[src/rtl/ddr3_pkg.sv]
// Shared definitions for the DDR3 command sequencer: command encodings,
// FSM state enum and default timing parameters.
package ddr3_pkg;

  // {CS_N, RAS_N, CAS_N, WE_N}
  localparam logic [3:0] CMD_NOP = 4'b0111;
  localparam logic [3:0] CMD_ACT = 4'b0011;
  localparam logic [3:0] CMD_RD  = 4'b0101;
  localparam logic [3:0] CMD_WR  = 4'b0100;
  localparam logic [3:0] CMD_PRE = 4'b0010;
  localparam logic [3:0] CMD_REF = 4'b0001;

  typedef enum logic [3:0] {
    ST_INIT,
    ST_IDLE,
    ST_ACT,
    ST_TRCD,
    ST_RDCMD,
    ST_WRCMD,
    ST_CASWAIT,
    ST_BURST,
    ST_TWR,
    ST_PRE,
    ST_TRP,
    ST_REF,
    ST_TRFC
  } state_t;

  localparam int DEF_T_INIT = 16;
  localparam int DEF_T_RCD  = 5;
  localparam int DEF_CL     = 5;
  localparam int DEF_CWL    = 5;
  localparam int DEF_T_WR   = 4;
  localparam int DEF_T_RP   = 5;
  localparam int DEF_T_RFC  = 20;
  localparam int DEF_T_REFI = 780;

endpackage

[src/rtl/ddr3_refresh_timer.sv]
// Free-running refresh interval counter with a sticky pending flag that the
// sequencer clears when it issues REF.
module ddr3_refresh_timer
  import ddr3_pkg::*;
#(
  parameter int T_REFI = DEF_T_REFI
) (
  input  logic clk,
  input  logic rst,
  input  logic en,
  input  logic clr,
  output logic pending
);

  localparam logic [15:0] LAST = 16'(T_REFI - 1);

  logic [15:0] cnt;

  always_ff @(posedge clk) begin
    if (rst) begin
      cnt     <= 16'd0;
      pending <= 1'b0;
    end else begin
      if (en) begin
        if (cnt == LAST) cnt <= 16'd0;
        else             cnt <= cnt + 16'd1;
      end
      // An expiry while already pending collapses into the existing request.
      if (clr)                      pending <= 1'b0;
      else if (en && cnt == LAST)   pending <= 1'b1;
    end
  end

endmodule

[src/rtl/ddr3_cmd_sequencer.sv]
// Single-bank-at-a-time DDR3 command sequencer with closed-page policy,
// 8-beat bursts on an 8-bit data path and periodic auto-refresh.
module ddr3_cmd_sequencer
  import ddr3_pkg::*;
#(
  parameter int T_INIT = DEF_T_INIT,
  parameter int T_RCD  = DEF_T_RCD,
  parameter int CL     = DEF_CL,
  parameter int CWL    = DEF_CWL,
  parameter int T_WR   = DEF_T_WR,
  parameter int T_RP   = DEF_T_RP,
  parameter int T_RFC  = DEF_T_RFC,
  parameter int T_REFI = DEF_T_REFI
) (
  input  logic        CPU_CLK,
  input  logic        RESET,
  input  logic        ADDR_VALID,
  input  logic        CMD,
  input  logic [2:0]  BA,
  input  logic [14:0] ADDR,
  input  logic [9:0]  COL,
  input  logic [63:0] WR_DATA,
  output logic        CMD_RDY,
  output logic [63:0] RD_DATA,
  output logic        RD_VALID,
  output logic        CKE_N,
  output logic        CS_N,
  output logic        RAS_N,
  output logic        CAS_N,
  output logic        WE_N,
  output logic [2:0]  MBA,
  output logic [14:0] MADDR,
  output logic [9:0]  MCOL,
  output logic [7:0]  MWR_DATA,
  output logic        DQ_OE,
  input  logic [7:0]  MRD_DATA,
  output state_t      dbg_state
);

  // Wait states count from 1 on entry, so each *_LAST is the final count
  // before the next command; multi-cycle waits assume parameters >= 2.
  localparam logic [7:0] INIT_LAST = 8'(T_INIT);
  localparam logic [7:0] INIT_CKE  = 8'(T_INIT - 1);
  localparam logic [7:0] RCD_LAST  = 8'(T_RCD - 1);
  localparam logic [7:0] CL_LAST   = 8'(CL - 1);
  localparam logic [7:0] CWL_LAST  = 8'(CWL - 1);
  localparam logic [7:0] WR_LAST   = 8'(T_WR - 1);
  localparam logic [7:0] RP_LAST   = 8'(T_RP - 1);
  localparam logic [7:0] RFC_LAST  = 8'(T_RFC);

  state_t      state;
  logic [7:0]  cnt;
  logic [3:0]  cmd_q;
  logic        lat_wr;
  logic [9:0]  lat_col;
  logic [63:0] wr_shift;
  logic [63:0] rd_shift;
  logic        ref_pending;
  logic        ref_clr;
  logic        timer_en;
  logic [7:0]  cas_last;

  assign timer_en = (state != ST_INIT);
  assign ref_clr  = (state == ST_IDLE) && ref_pending;
  assign cas_last = lat_wr ? CWL_LAST : CL_LAST;
  assign {CS_N, RAS_N, CAS_N, WE_N} = cmd_q;
  assign dbg_state = state;

  // Handshake: a request transfers on a rising edge where ADDR_VALID and
  // CMD_RDY are both 1; the requester holds ADDR_VALID and its fields stable
  // until then. CMD_RDY never depends on ADDR_VALID.
  assign CMD_RDY = (state == ST_IDLE) && !ref_pending;

  ddr3_refresh_timer #(.T_REFI(T_REFI)) u_refresh_timer (
    .clk     (CPU_CLK),
    .rst     (RESET),
    .en      (timer_en),
    .clr     (ref_clr),
    .pending (ref_pending)
  );

  always_ff @(posedge CPU_CLK) begin
    if (RESET) begin
      state    <= ST_INIT;
      cnt      <= 8'd0;
      cmd_q    <= CMD_NOP;
      CKE_N    <= 1'b1;
      MBA      <= 3'd0;
      MADDR    <= 15'd0;
      MCOL     <= 10'd0;
      MWR_DATA <= 8'd0;
      DQ_OE    <= 1'b0;
      RD_VALID <= 1'b0;
      RD_DATA  <= 64'd0;
      lat_wr   <= 1'b0;
      lat_col  <= 10'd0;
      wr_shift <= 64'd0;
      rd_shift <= 64'd0;
    end else begin
      cmd_q    <= CMD_NOP;
      RD_VALID <= 1'b0;
      case (state)
        ST_INIT: begin
          if (cnt == INIT_LAST) begin
            state <= ST_IDLE;
          end else begin
            cnt <= cnt + 8'd1;
            if (cnt == INIT_CKE) CKE_N <= 1'b0;
          end
        end
        ST_IDLE: begin
          // Refresh wins over a request presented in the same cycle.
          if (ref_pending) begin
            state <= ST_REF;
            cmd_q <= CMD_REF;
          end else if (ADDR_VALID) begin
            state    <= ST_ACT;
            cmd_q    <= CMD_ACT;
            MBA      <= BA;
            MADDR    <= ADDR;
            lat_wr   <= CMD;
            lat_col  <= COL;
            wr_shift <= WR_DATA;
          end
        end
        ST_ACT: begin
          state <= ST_TRCD;
          cnt   <= 8'd1;
        end
        ST_TRCD: begin
          if (cnt == RCD_LAST) begin
            state <= lat_wr ? ST_WRCMD : ST_RDCMD;
            cmd_q <= lat_wr ? CMD_WR : CMD_RD;
            MCOL  <= lat_col;
          end else begin
            cnt <= cnt + 8'd1;
          end
        end
        ST_RDCMD, ST_WRCMD: begin
          state <= ST_CASWAIT;
          cnt   <= 8'd1;
        end
        ST_CASWAIT: begin
          if (cnt == cas_last) begin
            state <= ST_BURST;
            cnt   <= 8'd0;
            if (lat_wr) begin
              DQ_OE    <= 1'b1;
              MWR_DATA <= wr_shift[7:0];
              wr_shift <= wr_shift >> 8;
            end
          end else begin
            cnt <= cnt + 8'd1;
          end
        end
        ST_BURST: begin
          if (lat_wr) begin
            if (cnt == 8'd7) begin
              DQ_OE    <= 1'b0;
              MWR_DATA <= 8'd0;
              state    <= ST_TWR;
              cnt      <= 8'd1;
            end else begin
              MWR_DATA <= wr_shift[7:0];
              wr_shift <= wr_shift >> 8;
              cnt      <= cnt + 8'd1;
            end
          end else begin
            // Beats shift in from the top so beat 0 ends up in the low byte.
            rd_shift <= {MRD_DATA, rd_shift[63:8]};
            if (cnt == 8'd7) begin
              RD_DATA  <= {MRD_DATA, rd_shift[63:8]};
              RD_VALID <= 1'b1;
              state    <= ST_PRE;
              cmd_q    <= CMD_PRE;
            end else begin
              cnt <= cnt + 8'd1;
            end
          end
        end
        ST_TWR: begin
          if (cnt == WR_LAST) begin
            state <= ST_PRE;
            cmd_q <= CMD_PRE;
          end else begin
            cnt <= cnt + 8'd1;
          end
        end
        ST_PRE: begin
          state <= ST_TRP;
          cnt   <= 8'd1;
        end
        ST_TRP: begin
          if (cnt == RP_LAST) state <= ST_IDLE;
          else                cnt   <= cnt + 8'd1;
        end
        ST_REF: begin
          state <= ST_TRFC;
          cnt   <= 8'd1;
        end
        ST_TRFC: begin
          if (cnt == RFC_LAST) state <= ST_IDLE;
          else                 cnt   <= cnt + 8'd1;
        end
        default: state <= ST_INIT;
      endcase
    end
  end

endmodule

[config.mk]
export PLATFORM = ihp-sg13g2
export DESIGN_NAME = ddr3_cmd_sequencer
export DESIGN_NICKNAME = d
export VERILOG_FILES = /design/src/rtl/ddr3_pkg.sv /design/src/rtl/ddr3_refresh_timer.sv /design/src/rtl/ddr3_cmd_sequencer.sv
export SDC_FILE = /design/constraint.sdc
export NUM_CORES = 1
export LEC_CHECK = 0
export ABC_AREA = 1
export BUFFER_PORTS_ARGS = -buffer_cell sg13g2_buf_2
export CORE_MARGIN = 24
export CORE_UTILIZATION = 41
export CTS_CLUSTER_DIAMETER = 120
export DETAILED_ROUTE_END_ITERATION = 12
export GPL_TIMING_DRIVEN = 0
export SETUP_SLACK_MARGIN = 0.1
export SYNTH_ARGS = -nofsm -noshare
export SYNTH_HDL_FRONTEND = slang
export SYNTH_SLANG_ARGS = --single-unit
[constraint.sdc]
create_clock -name CPU_CLK -period 1.4 [get_ports CPU_CLK]
set_input_delay 0.07 -clock CPU_CLK [delete_from_list [all_inputs] [get_ports CPU_CLK]]
set_output_delay 0.07 -clock CPU_CLK [all_outputs]
set_load 0.01 [all_outputs]
[Word-level counts from Yosys, hierarchy flattened]
Index checks and enable logic that the tools add are counted.
Operators by class
  add/sub/neg operators: 2
  div/mod/pow operators: 0
  equal/unequal tests: 37
  magnitude comparators: 0
  multiply operators: 0
  bitwise gates (word level): 4
  multiplexer cells: 49
  shifts and indexed selects: 0
  reduce and logical (&&, ||, !) cells: 24
Operators by type and width (number)
  64-bit 2-to-1 mux: 6
  64-bit case mux with 3 select lines: 1
  8-bit 2-to-1 mux: 12
  8-bit case mux with 7 select lines: 1
  4-bit case mux with 12 select lines: 1
  4-bit 2-to-1 mux: 11
  2-bit != test (second input constant): 16
  4-bit == test (second input constant): 5
  16-bit by 1-bit adder with 16-bit output (second input constant): 1
  16-bit by 10-bit == test with 1-bit output (second input constant): 1
  4-bit by 3-bit == test with 1-bit output (second input constant): 4
  8-bit by 3-bit == test with 1-bit output (second input constant): 2
  8-bit by 5-bit == test with 1-bit output (second input constant): 2
  16-bit 2-to-1 mux: 1
  8-bit case mux with 2 select lines: 1
  3-bit 2-to-1 mux: 5
  3-bit case mux with 4 select lines: 1
  3-bit AND reduction: 3
  8-bit by 1-bit adder with 8-bit output (second input constant): 1
  4-bit by 2-bit == test with 1-bit output (second input constant): 2
  8-bit by 2-bit == test with 1-bit output (second input constant): 1
  8-bit by 4-bit == test with 1-bit output (second input constant): 1
  8-bit AND reduction: 1
  1-bit 2-to-1 mux: 7
  other kinds (21): 29
Word-level totals
  bits in latches: 0
  memory bits (read-only): 0
  output and inout bits: 112
  input port bits: 104
  memories kept: 0
  word-level logic and storage cells: 133
  bits in writable memories: 0
  bits in registers: 275

[Longest topological paths before layout]
Gate-level depths: netlist (run 1).
  word-level depth: 4
  gate-level depth with buffers: 17
  gate-level depth less buffers: 13

[By module]
Synthesis (run 1) repeated with hierarchy kept, for this count alone.
Second synthesis, totals
  cell total of the unflattened synthesis: 1484
  area total of the unflattened synthesis: 23614.4 µm²
Modules (own cells, without submodules)
  ddr3_cmd_sequencer: cells an instance 1387, area an instance 22126.6 µm², instances 1, sequential area each 12198.2 µm²
  ddr3_refresh_timer: cells an instance 97, area an instance 1487.8 µm², instances 1, sequential area each 832.8 µm²

[Least setup slack after synthesis (run 1)]
Ideal clock, no wire load.
  kind: reg2reg
  start point: register state[2] (netlist: dbg_state[2])
  end point: register wr_shift[46]
  clock period less this slack: 1.386 ns
  data arrival time: 1.263 ns
  setup time: 0.123 ns
  required time: 1.277 ns
  cell stages (with the launch flop): 18
  path slack: 0.014 ns
  path buffers: 4
  cells stage by stage: dfrbpq_1 -> buf_8 -> inv_2 -> nor2_2 -> inv_1 -> nor2_1 -> buf_2 -> o21ai_1 -> a21oi_1 -> nor2b_1 -> nand2_2 -> inv_4 -> nor2_2 -> inv_2 -> buf_8 -> buf_8 -> o21ai_1 -> a21oi_1
On the way
  longest elaborated chain between the ends: 3
RTL lines
  start, declared: RTL line ddr3_cmd_sequencer.sv:51  | state_t state;
  start signal, assigned: RTL line ddr3_cmd_sequencer.sv:132  | state <= lat_wr ? ST_WRCMD : ST_RDCMD;
  4-bit by 3-bit == test with 1-bit output or 4-bit by 1-bit == test with 1-bit output (tied branches): RTL line ddr3_cmd_sequencer.sv:102  | case (state)
  2-bit != test (no source line) or 3-bit nonzero test (tied branches)
  7-bit AND reduction (no source line)
  end signal, assigned: RTL line ddr3_cmd_sequencer.sv:150  | wr_shift <= wr_shift >> 8;
  end signal, assigned: RTL line ddr3_cmd_sequencer.sv:165  | wr_shift <= wr_shift >> 8;
  end, declared: RTL line ddr3_cmd_sequencer.sv:56  | logic [63:0] wr_shift;
Several ways; a longest one is shown, not always the timed one.
A chain may end at the register's enable or synchronous reset.

[Final worst setup path (run 1)]
  start point: register cnt[5]
  end point: register wr_shift[16]
On the way
  longest elaborated chain between the ends: 3
RTL lines
  start, declared: RTL line ddr3_cmd_sequencer.sv:52  | logic [7:0] cnt;
  start signal, assigned: RTL line ddr3_cmd_sequencer.sv:107  | cnt <= cnt + 8'd1;
  start signal, assigned: RTL line ddr3_cmd_sequencer.sv:136  | cnt <= cnt + 8'd1;
  start signal, assigned: RTL line ddr3_cmd_sequencer.sv:153  | cnt <= cnt + 8'd1;
  8-bit by 3-bit == test with 1-bit output (on tied branches): RTL line ddr3_cmd_sequencer.sv:158, ddr3_cmd_sequencer.sv:144
  2-bit != test (no source line)
  7-bit AND reduction (no source line) (*)
Mark *: on every way between the ends. The rest lies on a longest branch, timed or not.

==> impl_metrics.py, run 1 <==
metrics = {
    "timing": {
        "fmax_mhz": 578.3,
        "slew_headroom_pct": 85.00,
        "final-hold-violation-count": 0,
        "worst_margin_slew_ns": 0.3761,
        "rsz_0062_raised_after_global_routing": "yes",
        "fin_tns_setup_ns": -39.48,
        "finalWorstSetupSlack_ns": -0.3291,
        "clock-skew-final_ns": 0.008505,
        "finalSetupViolations": 239,
        "drv_fanout": 0,
        "min_period_over_period_pct": 123.5,
        "final.min_clock_period_ns": 1.729,
        "slew_violations": 0,
    },
    "hold_path": {
        "timing.hold.worst.start": "WR_DATA[39]",
        "timing.hold.worst_path_depth": 4,
        "timing.hold.worst.class": "in2reg",
        "hold-path-endpoint": "wr_shift[39]$_SDFFE_PP0P_",
    },
    "grt": {
        "grt_start_max_net_pins": 9,
        "first_global_vias": 11587,
        "global_route.overflow_total": 0,
        "grt_pass1_wl_um": 81370,
        "grt_util_all_layers_pct": 8.952,
        "antenna_found_initial": 0,
    },
    "clocking": {
        "tritoncts": "done",
        "cts.path.max_buffers": 3,
        "num_cts_buffers": 43,
        "worst_skew_pair.late_latency_ns": 0.31,
        "clk_pin_slew_worst_paths_ns": 0.03,
        "cts.htree.levels": 3,
        "clock_sink_count": 266,
        "root_buffer": "buf_8",
    },
    "place": {
        "dpl.hpwl_um": 40190,
        "gpl_congestion": 0.5344,
        "dpl_cell_area_um2": 26460,
        "portBuffers": 213,
        "place.detailed.instances": 1868,
    },
    "setup_path": {
        "path_cells": "nor2_2 -> nand2_2 -> nor2_2 -> buf_1 -> buf_1 -> nand2_2 -> inv_2 -> a21oi_2 -> nor2b_2 -> nand2_2 -> inv_4 -> buf_8 -> nor2_2 -> inv_2 -> buf_8 -> buf_16 -> buf_16 -> buf_16 -> o21ai_1 -> a21oi_1",
        "crit_path_buf_inv_count": 10,
        "reg2reg_setup_slack_ns": -0.33,
        "crit_type": "reg2reg",
        "reg2reg_depth": 20,
        "cp_slowest_cell": "dfrbpq_2",
        "cp-end-kind": "register",
        "worst-path-max-fanout": 8,
        "critical-path-max-stage-delay_ns": 0.18,
        "cp_data_required_time_ns": 1.57,
        "reg2reg_from": "cnt[5]$_SDFFE_PP0P_",
        "worst_ep_arrival_time_ns": 1.90,
        "reg2reg_to": "wr_shift[16]$_SDFFE_PP0P_",
        "start_kind": "register",
        "crit_family": "buffers and inverters",
    },
    "logic_synthesis": {
        "largest_family_of_logic_cells_by_synthesized_area": "compound AO/OA/AOI/OAI gates",
        "postSynthCellCount": 1300,
        "area_share_of_the_largest_cell_type_after_synthesis_pct": 59.49,
        "synth-simple-area-share_pct": 12.27,
        "yosysUniqueCellTypes": 32,
        "yosys.area_share.xor_xnor_pct": 0.1325,
        "yosys_most_used_dff": "dfrbpq_1",
        "post_synth_mux_area_share_pct": 0,
        "synthesized_area_divided_by_synthesized_cell_count_um2": 16.85,
        "synthTopCellsByArea": "dfrbpq_1 59%, a21oi_1 9.9%, o21ai_1 9.4%",
        "ys.warnings.count": 1,
        "ys_ff_latch": 266,
        "synth_compound_area_share_pct": 19.90,
        "synth-seq-area-share_pct": 59.49,
        "yosys.area.top_type": "dfrbpq_1",
        "synth.cell_area_um2": 21900,
    },
    "die": {
        "die-area_um2": 77920,
        "io_pins": 216,
        "placeableCoreArea_um2": 52360,
        "fp-row-count": 60,
        "floorplan.die.width_um": 279.1,
        "die_h_um": 279.1,
        "n_tap_cell": 0,
        "initial_utilization_pct": 41.83,
    },
    "routing": {
        "drcViolationCount": 0,
        "drt_wl_total_um": 57590,
        "routed_via_density": 5.398,
        "ant_nets": 0,
        "wire_per_inst_um": 27.00,
        "drt-pass1-iter-count": 5,
        "dr.first_iter.drc_count": 588,
        "route.vias.total": 11514,
    },
    "layout": {
        "multiInputGateArea_um2": 7700,
        "syn2layout_area_growth_pct": 59.44,
        "finalInstanceArea_um2": 34920,
        "final-seq-area_um2": 13040,
        "fillers": 2409,
        "insertedDiodeCount": 0,
        "most-common-layout-cells": "266 x tiehi, 262 x dfrbpq_1, 248 x buf_2, 227 x o21ai_1, 170 x buf_1",
        "final_net_count": 2232,
        "layout.cells.most_common": "tiehi",
        "instances_no_fill": 2133,
        "share_of_final_layout_standard_cells_stronger_than_drive_strength_1_pct": 28.65,
    },
    "status": {
        "failing_checks": "negative setup slack",
        "result_of_the_run": "finished, violations left",
    },
    "power": {
        "power.ir.vdd_worst_mv": 12.96,
        "power.static_leakage_uw": 1.430,
        "power_density_nw_per_um2": 659.9,
    },
    "flow_run": {
        "cap_viol_max_count": 0,
    },
}
[Yosys cell counts, types with 3 or more instances]
cell and instances:
a21oi_1 238, nor2_1 69, dfrbpq_1 266, buf_2 9, nand4_1 3, nor2b_1 63
and2_1 4, nand2_1 35, buf_8 10, o21ai_1 227, buf_1 62, nor4_1 3
a21o_1 3, buf_4 12, nor3_2 4, nor3_1 34, inv_1 150, nor2_2 9
nand3_1 66, a22oi_1 8, nand2b_1 4, nand2_2 8
[flip-flops by register name (all words and copies together) (netlist names)]
signal                   count
wr_shift                    64
u_refresh_timer.pending      1
RD_DATA                     64
dbg_state                    4
MWR_DATA                     8
lat_col                     10
MBA                          3
CKE_N                        1
u_refresh_timer.cnt         16
RD_VALID                     1
MCOL                        10
rd_shift                    56
lat_wr                       1
MADDR                       15
cmd_q                        3
cnt                          8
DQ_OE                        1
[kinds of logic after synthesis]
family          count (synthesis)
simple gates                  307
flops                         266
buf+inv                       246
compound gates                477
xor+xnor                        2
other cells                     2
[power breakdown]
| group | switching [uW] | total (uW) | internal (uW) |
|---|---|---|---|
| sequential | 259 | 11500 | 11200 |
| clock | 2360 | 7070 | 4710 |
| combinational | 2050 | 4520 | 2470 |
[per-layer routing]
layer	track usage [%]	wire (um)	up-vias
Metal5	0	0	-
Metal4	0.1105	1753	0
Metal2	22.69	32080	5259
Metal1	-	-	5991
Metal3	13.91	23760	264
[area by class of cell]
type	count	area share (%)
flip-flops and latches	266	37.33
multi-input cells	786	22.05
clock buffers	50	5.933
inverters	153	2.582
tie cells	267	5.549
plain buffers	93	5.642
repair buffers	518	20.91
[worst reg2reg max path, stage delays in order, from the launching register on]
cell and delay (ns):
dfrbpq_2 0.18, nor2_2 0.07, nand2_2 0.07, nor2_2 0.10, buf_1 0.10, buf_1 0.08
nand2_2 0.06, inv_2 0.04, a21oi_2 0.07, nor2b_2 0.07, nand2_2 0.08, inv_4 0.04
buf_8 0.07, nor2_2 0.03, inv_2 0.05, buf_8 0.09, buf_16 0.09, buf_16 0.08
buf_16 0.07, o21ai_1 0.08, a21oi_1 0.09
[metrics by stage]
step                      power [uW]  hold slack (ns)  utilization, %  setup slack (ns)
final                          23050          0.02327           66.69           -0.3291
after CTS                      22410        0.0003451           61.89           -0.1984
after global routing           23760        0.0008814           66.69           -0.4488
after global placement         13820           0.2357           49.29           -0.2592
after floorplan                13110           0.1695               -           0.06213
after detailed placement       13970           0.2375           50.54           -0.9030
[repair_timing]
action	CTS	global route
resized for setup	304	216
setup endpoints to repair	248	256
cloned	0	0
setup buffers	96	69
hold buffers	49	1
pin swaps	51	78
hold endpoints to repair	57	1
[how the worst max path moves through the flow]
| stage | from | end | cells after the start |
|---|---|---|---|
| floorplan | dbg_state[2]$_SDFFE_PP0P_ | wr_shift[46]$_SDFFE_PP0P_ | 17 |
| global placement | dbg_state[0]$_SDFFE_PP0P_ | RD_DATA[8]$_SDFFE_PP0P_ | 12 |
| detailed placement | dbg_state[0]$_SDFFE_PP0P_ | RD_DATA[59]$_SDFFE_PP0P_ | 15 |
| CTS | dbg_state[2]$_SDFFE_PP0P_ | wr_shift[63]$_SDFFE_PP0P_ | 22 |
| global route | cnt[5]$_SDFFE_PP0P_ | wr_shift[16]$_SDFFE_PP0P_ | 20 |
| finish | cnt[5]$_SDFFE_PP0P_ | wr_shift[16]$_SDFFE_PP0P_ | 20 |
(Power assumes the default switching activity.)
==> run 2, diff against run 1 <==
- SYNTH_HIERARCHICAL: unset -> 1
==> impl_metrics.py, run 2 <==
metrics = {
    "logic_synthesis": {
        "synthTopCellsByArea": "dfrbpq_1 55%, a21oi_1 7.0%, nand2_1 6.6%",
        "ys.warnings.count": 4,
        "largest_family_of_logic_cells_by_synthesized_area": "simple AND/OR/NAND/NOR gates",
        "ys_ff_latch": 266,
        "synthTopCellsByCount": "266 x dfrbpq_1, 214 x nand2_1, 182 x a21oi_1",
        "yosysUniqueCellTypes": 29,
        "synth.cell_area_um2": 23610,
        "yosysMostFrequentCell": "dfrbpq_1",
        "synth-seq-area-share_pct": 55.18,
        "postSynthCellCount": 1484,
        "synth_compound_area_share_pct": 13.38,
        "yosys_most_used_dff": "dfrbpq_1",
        "yosys.area_share.xor_xnor_pct": 0.1229,
        "synthesized_area_divided_by_synthesized_cell_count_um2": 15.91,
        "area_share_of_the_largest_cell_type_after_synthesis_pct": 55.18,
        "yosys.area.top_type": "dfrbpq_1",
        "post_synth_mux_area_share_pct": 0,
        "synth-simple-area-share_pct": 22.16,
    },
    "power": {
        "power.ir.vdd_worst_mv": 21.54,
        "seqPwrFrac_pct": 48.8,
        "power_density_nw_per_um2": 683.0,
        "netSwitchingPower_uw": 5253,
        "clock_share_of_power_pct": 29.3,
        "power.share.switching_pct": 21.71,
        "power.static_leakage_uw": 1.603,
        "comb_power_share_pct": 21.9,
        "cellInternalPower_uw": 18950,
    },
    "grt": {
        "grt_pass1_wl_um": 89630,
        "antenna_found_initial": 0,
        "grt_start_max_net_pins": 9,
        "first_global_vias": 12583,
        "grt_util_all_layers_pct": 9.405,
        "global_route.overflow_total": 0,
    },
    "setup_path": {
        "crit_type": "reg2reg",
        "worst_ep_arrival_time_ns": 1.83,
        "reg2reg_setup_slack_ns": -0.25,
        "worst-path-max-fanout": 6,
        "reg2reg_from": "dbg_state[1]$_SDFFE_PP0P_",
        "crit_family": "buffers and inverters",
        "cp_data_required_time_ns": 1.58,
        "crit_path_buf_inv_count": 13,
        "critical-path-max-stage-delay_ns": 0.19,
        "path_cells": "buf_8 -> buf_2 -> nand2_2 -> nor2_2 -> buf_2 -> inv_2 -> buf_1 -> buf_1 -> buf_1 -> buf_1 -> buf_1 -> buf_1 -> buf_1 -> buf_1 -> buf_1 -> o21ai_1 -> nor2_2 -> o21ai_1",
        "reg2reg_to": "cmd_q[0]$_SDFF_PP1_",
        "cp-end-kind": "register",
        "start_kind": "register",
        "crit_top_cell": "buf_1",
        "reg2reg_depth": 18,
        "cp_slowest_cell": "dfrbpq_2",
    },
    "routing": {
        "wl_metal4_um": 3093,
        "drcViolationCount": 0,
        "route.vias.total": 12448,
        "metal3_layer_wire_length_in_the_routed_design_um": 24900,
        "drt_wl_total_um": 62210,
        "drt-pass1-iter-count": 4,
        "routed_via_density": 5.368,
        "wire_per_inst_um": 26.82,
        "dr.first_iter.drc_count": 730,
        "metal2_length_um": 34210,
        "ant_nets": 0,
    },
    "place": {
        "portBuffers": 214,
        "gpl_congestion": 0.5072,
        "place.detailed.instances": 2052,
        "dpl_cell_area_um2": 28140,
        "dpl.hpwl_um": 44110,
    },
    "layout": {
        "insertedDiodeCount": 0,
        "most-common-layout-cells": "266 x tiehi, 259 x dfrbpq_1, 255 x buf_2, 183 x buf_1, 168 x nand2_1",
        "final_net_count": 2418,
        "share_of_final_layout_standard_cells_stronger_than_drive_strength_1_pct": 30.40,
        "syn2layout_area_growth_pct": 50.06,
        "layout.cells.most_common": "tiehi",
        "finalInstanceArea_um2": 35440,
        "largestRegisters": "RD_DATA (64), wr_shift (64), rd_shift (56)",
        "instances_no_fill": 2319,
    },
    "die": {
        "die-area_um2": 82940,
        "fp-row-count": 62,
        "io_pins": 216,
        "placeableCoreArea_um2": 56130,
        "initial_utilization_pct": 42.07,
        "floorplan.die.width_um": 288.0,
        "n_tap_cell": 0,
        "die_h_um": 288.0,
    },
    "clocking": {
        "cts.htree.levels": 3,
        "clock_sink_count": 266,
        "worst_skew_pair.late_latency_ns": 0.31,
        "clk_pin_slew_worst_paths_ns": 0.03,
        "tritoncts": "done",
        "num_cts_buffers": 43,
        "cts.path.max_buffers": 3,
        "root_buffer": "buf_8",
    },
    "hold_path": {
        "timing.hold.worst_path_depth": 3,
        "hold-path-endpoint": "RD_DATA[59]$_SDFFE_PP0P_",
        "timing.hold.worst.class": "in2reg",
        "timing.hold.worst.start": "MRD_DATA[3]",
    },
    "timing": {
        "rsz_0062_raised_after_global_routing": "yes",
        "final.min_clock_period_ns": 1.649,
        "slew_headroom_pct": 88.62,
        "slew_violations": 0,
        "min_period_over_period_pct": 117.8,
        "fmax_mhz": 606.3,
        "final-hold-violation-count": 0,
        "finalWorstSetupSlack_ns": -0.2493,
        "finalSetupViolations": 181,
        "clock-skew-final_ns": 0.008727,
        "drv_fanout": 0,
        "worst_margin_slew_ns": 0.2854,
    },
    "status": {
        "result_of_the_run": "finished, violations left",
        "failing_checks": "negative setup slack",
    },
    "flow_run": {
        "cap_viol_max_count": 0,
    },
}
run 2: cell types whose count changed after synthesis, moves of 14 or more:
cell	change
nand2_1	+179
nor2_2	+84
o21ai_1	-62
a21oi_1	-56
nor2_1	+41
buf_1	-14
run 2: layout make-up:
| type | count | area, um2 |
|---|---|---|
| buffer | 93 | 1758 |
| clock buffer | 50 | 2072 |
| fill | 2756 | 20700 |
| inverter | 158 | 954.4 |
| multi-input combinational | 964 | 8970 |
| sequential | 266 | 13040 |
| tie | 267 | 1938 |
| timing repair buffer | 521 | 6699 |
run 2: through the flow:
| stage | setup WS, ns | setup TNS [ns] | utilization (%) | hold WS [ns] | power, uW |
|---|---|---|---|---|---|
| after global placement | -0.3392 | -1.461 | 48.96 | 0.2753 | 15060 |
| after global routing | -0.3651 | -36.37 | 63.13 | 0.005443 | 25030 |
| after detailed placement | -1.129 | -74.18 | 50.13 | 0.2758 | 15260 |
| after floorplan | -0.1621 | -0.3725 | - | 0.1287 | 14240 |
| after CTS | -0.09296 | -3.785 | 60.70 | 0.003574 | 23540 |
| final | -0.2493 | -21.07 | 63.13 | 0.01556 | 24200 |
run 2: power groups by stage:
stage	combinational (uW)	clock, uW	sequential (uW)
floorplan	2420	0	11800
global placement	3190	0	11900
detailed placement	3380	0	11900
CTS	4600	7150	11800
global route	5720	7440	11900
finish	5300	7080	11800
run 2: worst max path at each step:
stage                              start                                    to  slack [ns]  cells after the start
3_5_place_dp   dbg_state[2]$_SDFFE_PP0P_             wr_shift[55]$_SDFFE_PP0P_       -1.13                     15
6_report       dbg_state[1]$_SDFFE_PP0P_                   cmd_q[0]$_SDFF_PP1_       -0.25                     18
3_3_place_gp   dbg_state[2]$_SDFFE_PP0P_  u_refresh_timer/cnt[15]$_SDFFE_PP0P_       -0.34                     13
4_1_cts        dbg_state[1]$_SDFFE_PP0P_  u_refresh_timer/cnt[15]$_SDFFE_PP0P_       -0.09                     14
5_1_grt        dbg_state[1]$_SDFFE_PP0P_  u_refresh_timer/cnt[15]$_SDFFE_PP0P_       -0.37                     14
2_1_floorplan  dbg_state[0]$_SDFFE_PP0P_  u_refresh_timer/cnt[15]$_SDFFE_PP0P_       -0.16                     14
run 2: worst register-to-register path: stages (launching register included):
cell      delay, ns
dfrbpq_2       0.19
buf_8          0.08
buf_2          0.08
nand2_2        0.06
nor2_2         0.12
buf_2          0.11
inv_2          0.04
buf_1          0.07
buf_1          0.06
buf_1          0.08
buf_1          0.07
buf_1          0.06
buf_1          0.06
buf_1          0.08
buf_1          0.07
buf_1          0.07
o21ai_1        0.12
nor2_2         0.06
o21ai_1        0.04
run 2: what timing repair did:
action | 4_1_cts | 5_1_grt
endpoints found under the hold margin | 46 | 0
hold buffers | 43 | 0
setup endpoints to repair | 236 | 255
gates cloned | 0 | 0
resized for setup | 273 | 178
setup buffers | 139 | 35
pin swaps | 90 | 77
run 2: cells by family after synthesis:
logic type / Yosys count
flip-flops: 266
AND/OR/NAND/NOR: 614
XOR/XNOR: 2
other: 3
buffers and inverters: 251
AO/OA/AOI/OAI: 348
run 2: routing by layer:
metal / vias to the layer above / global-route usage (%) / part of all wire, %
Metal3: 388 / 13.99 / 40
Metal1: 6397 / - / -
Metal5: - / 0 / 0
Metal4: 0 / 0.6398 / 5.0
Metal2: 5663 / 24.10 / 55
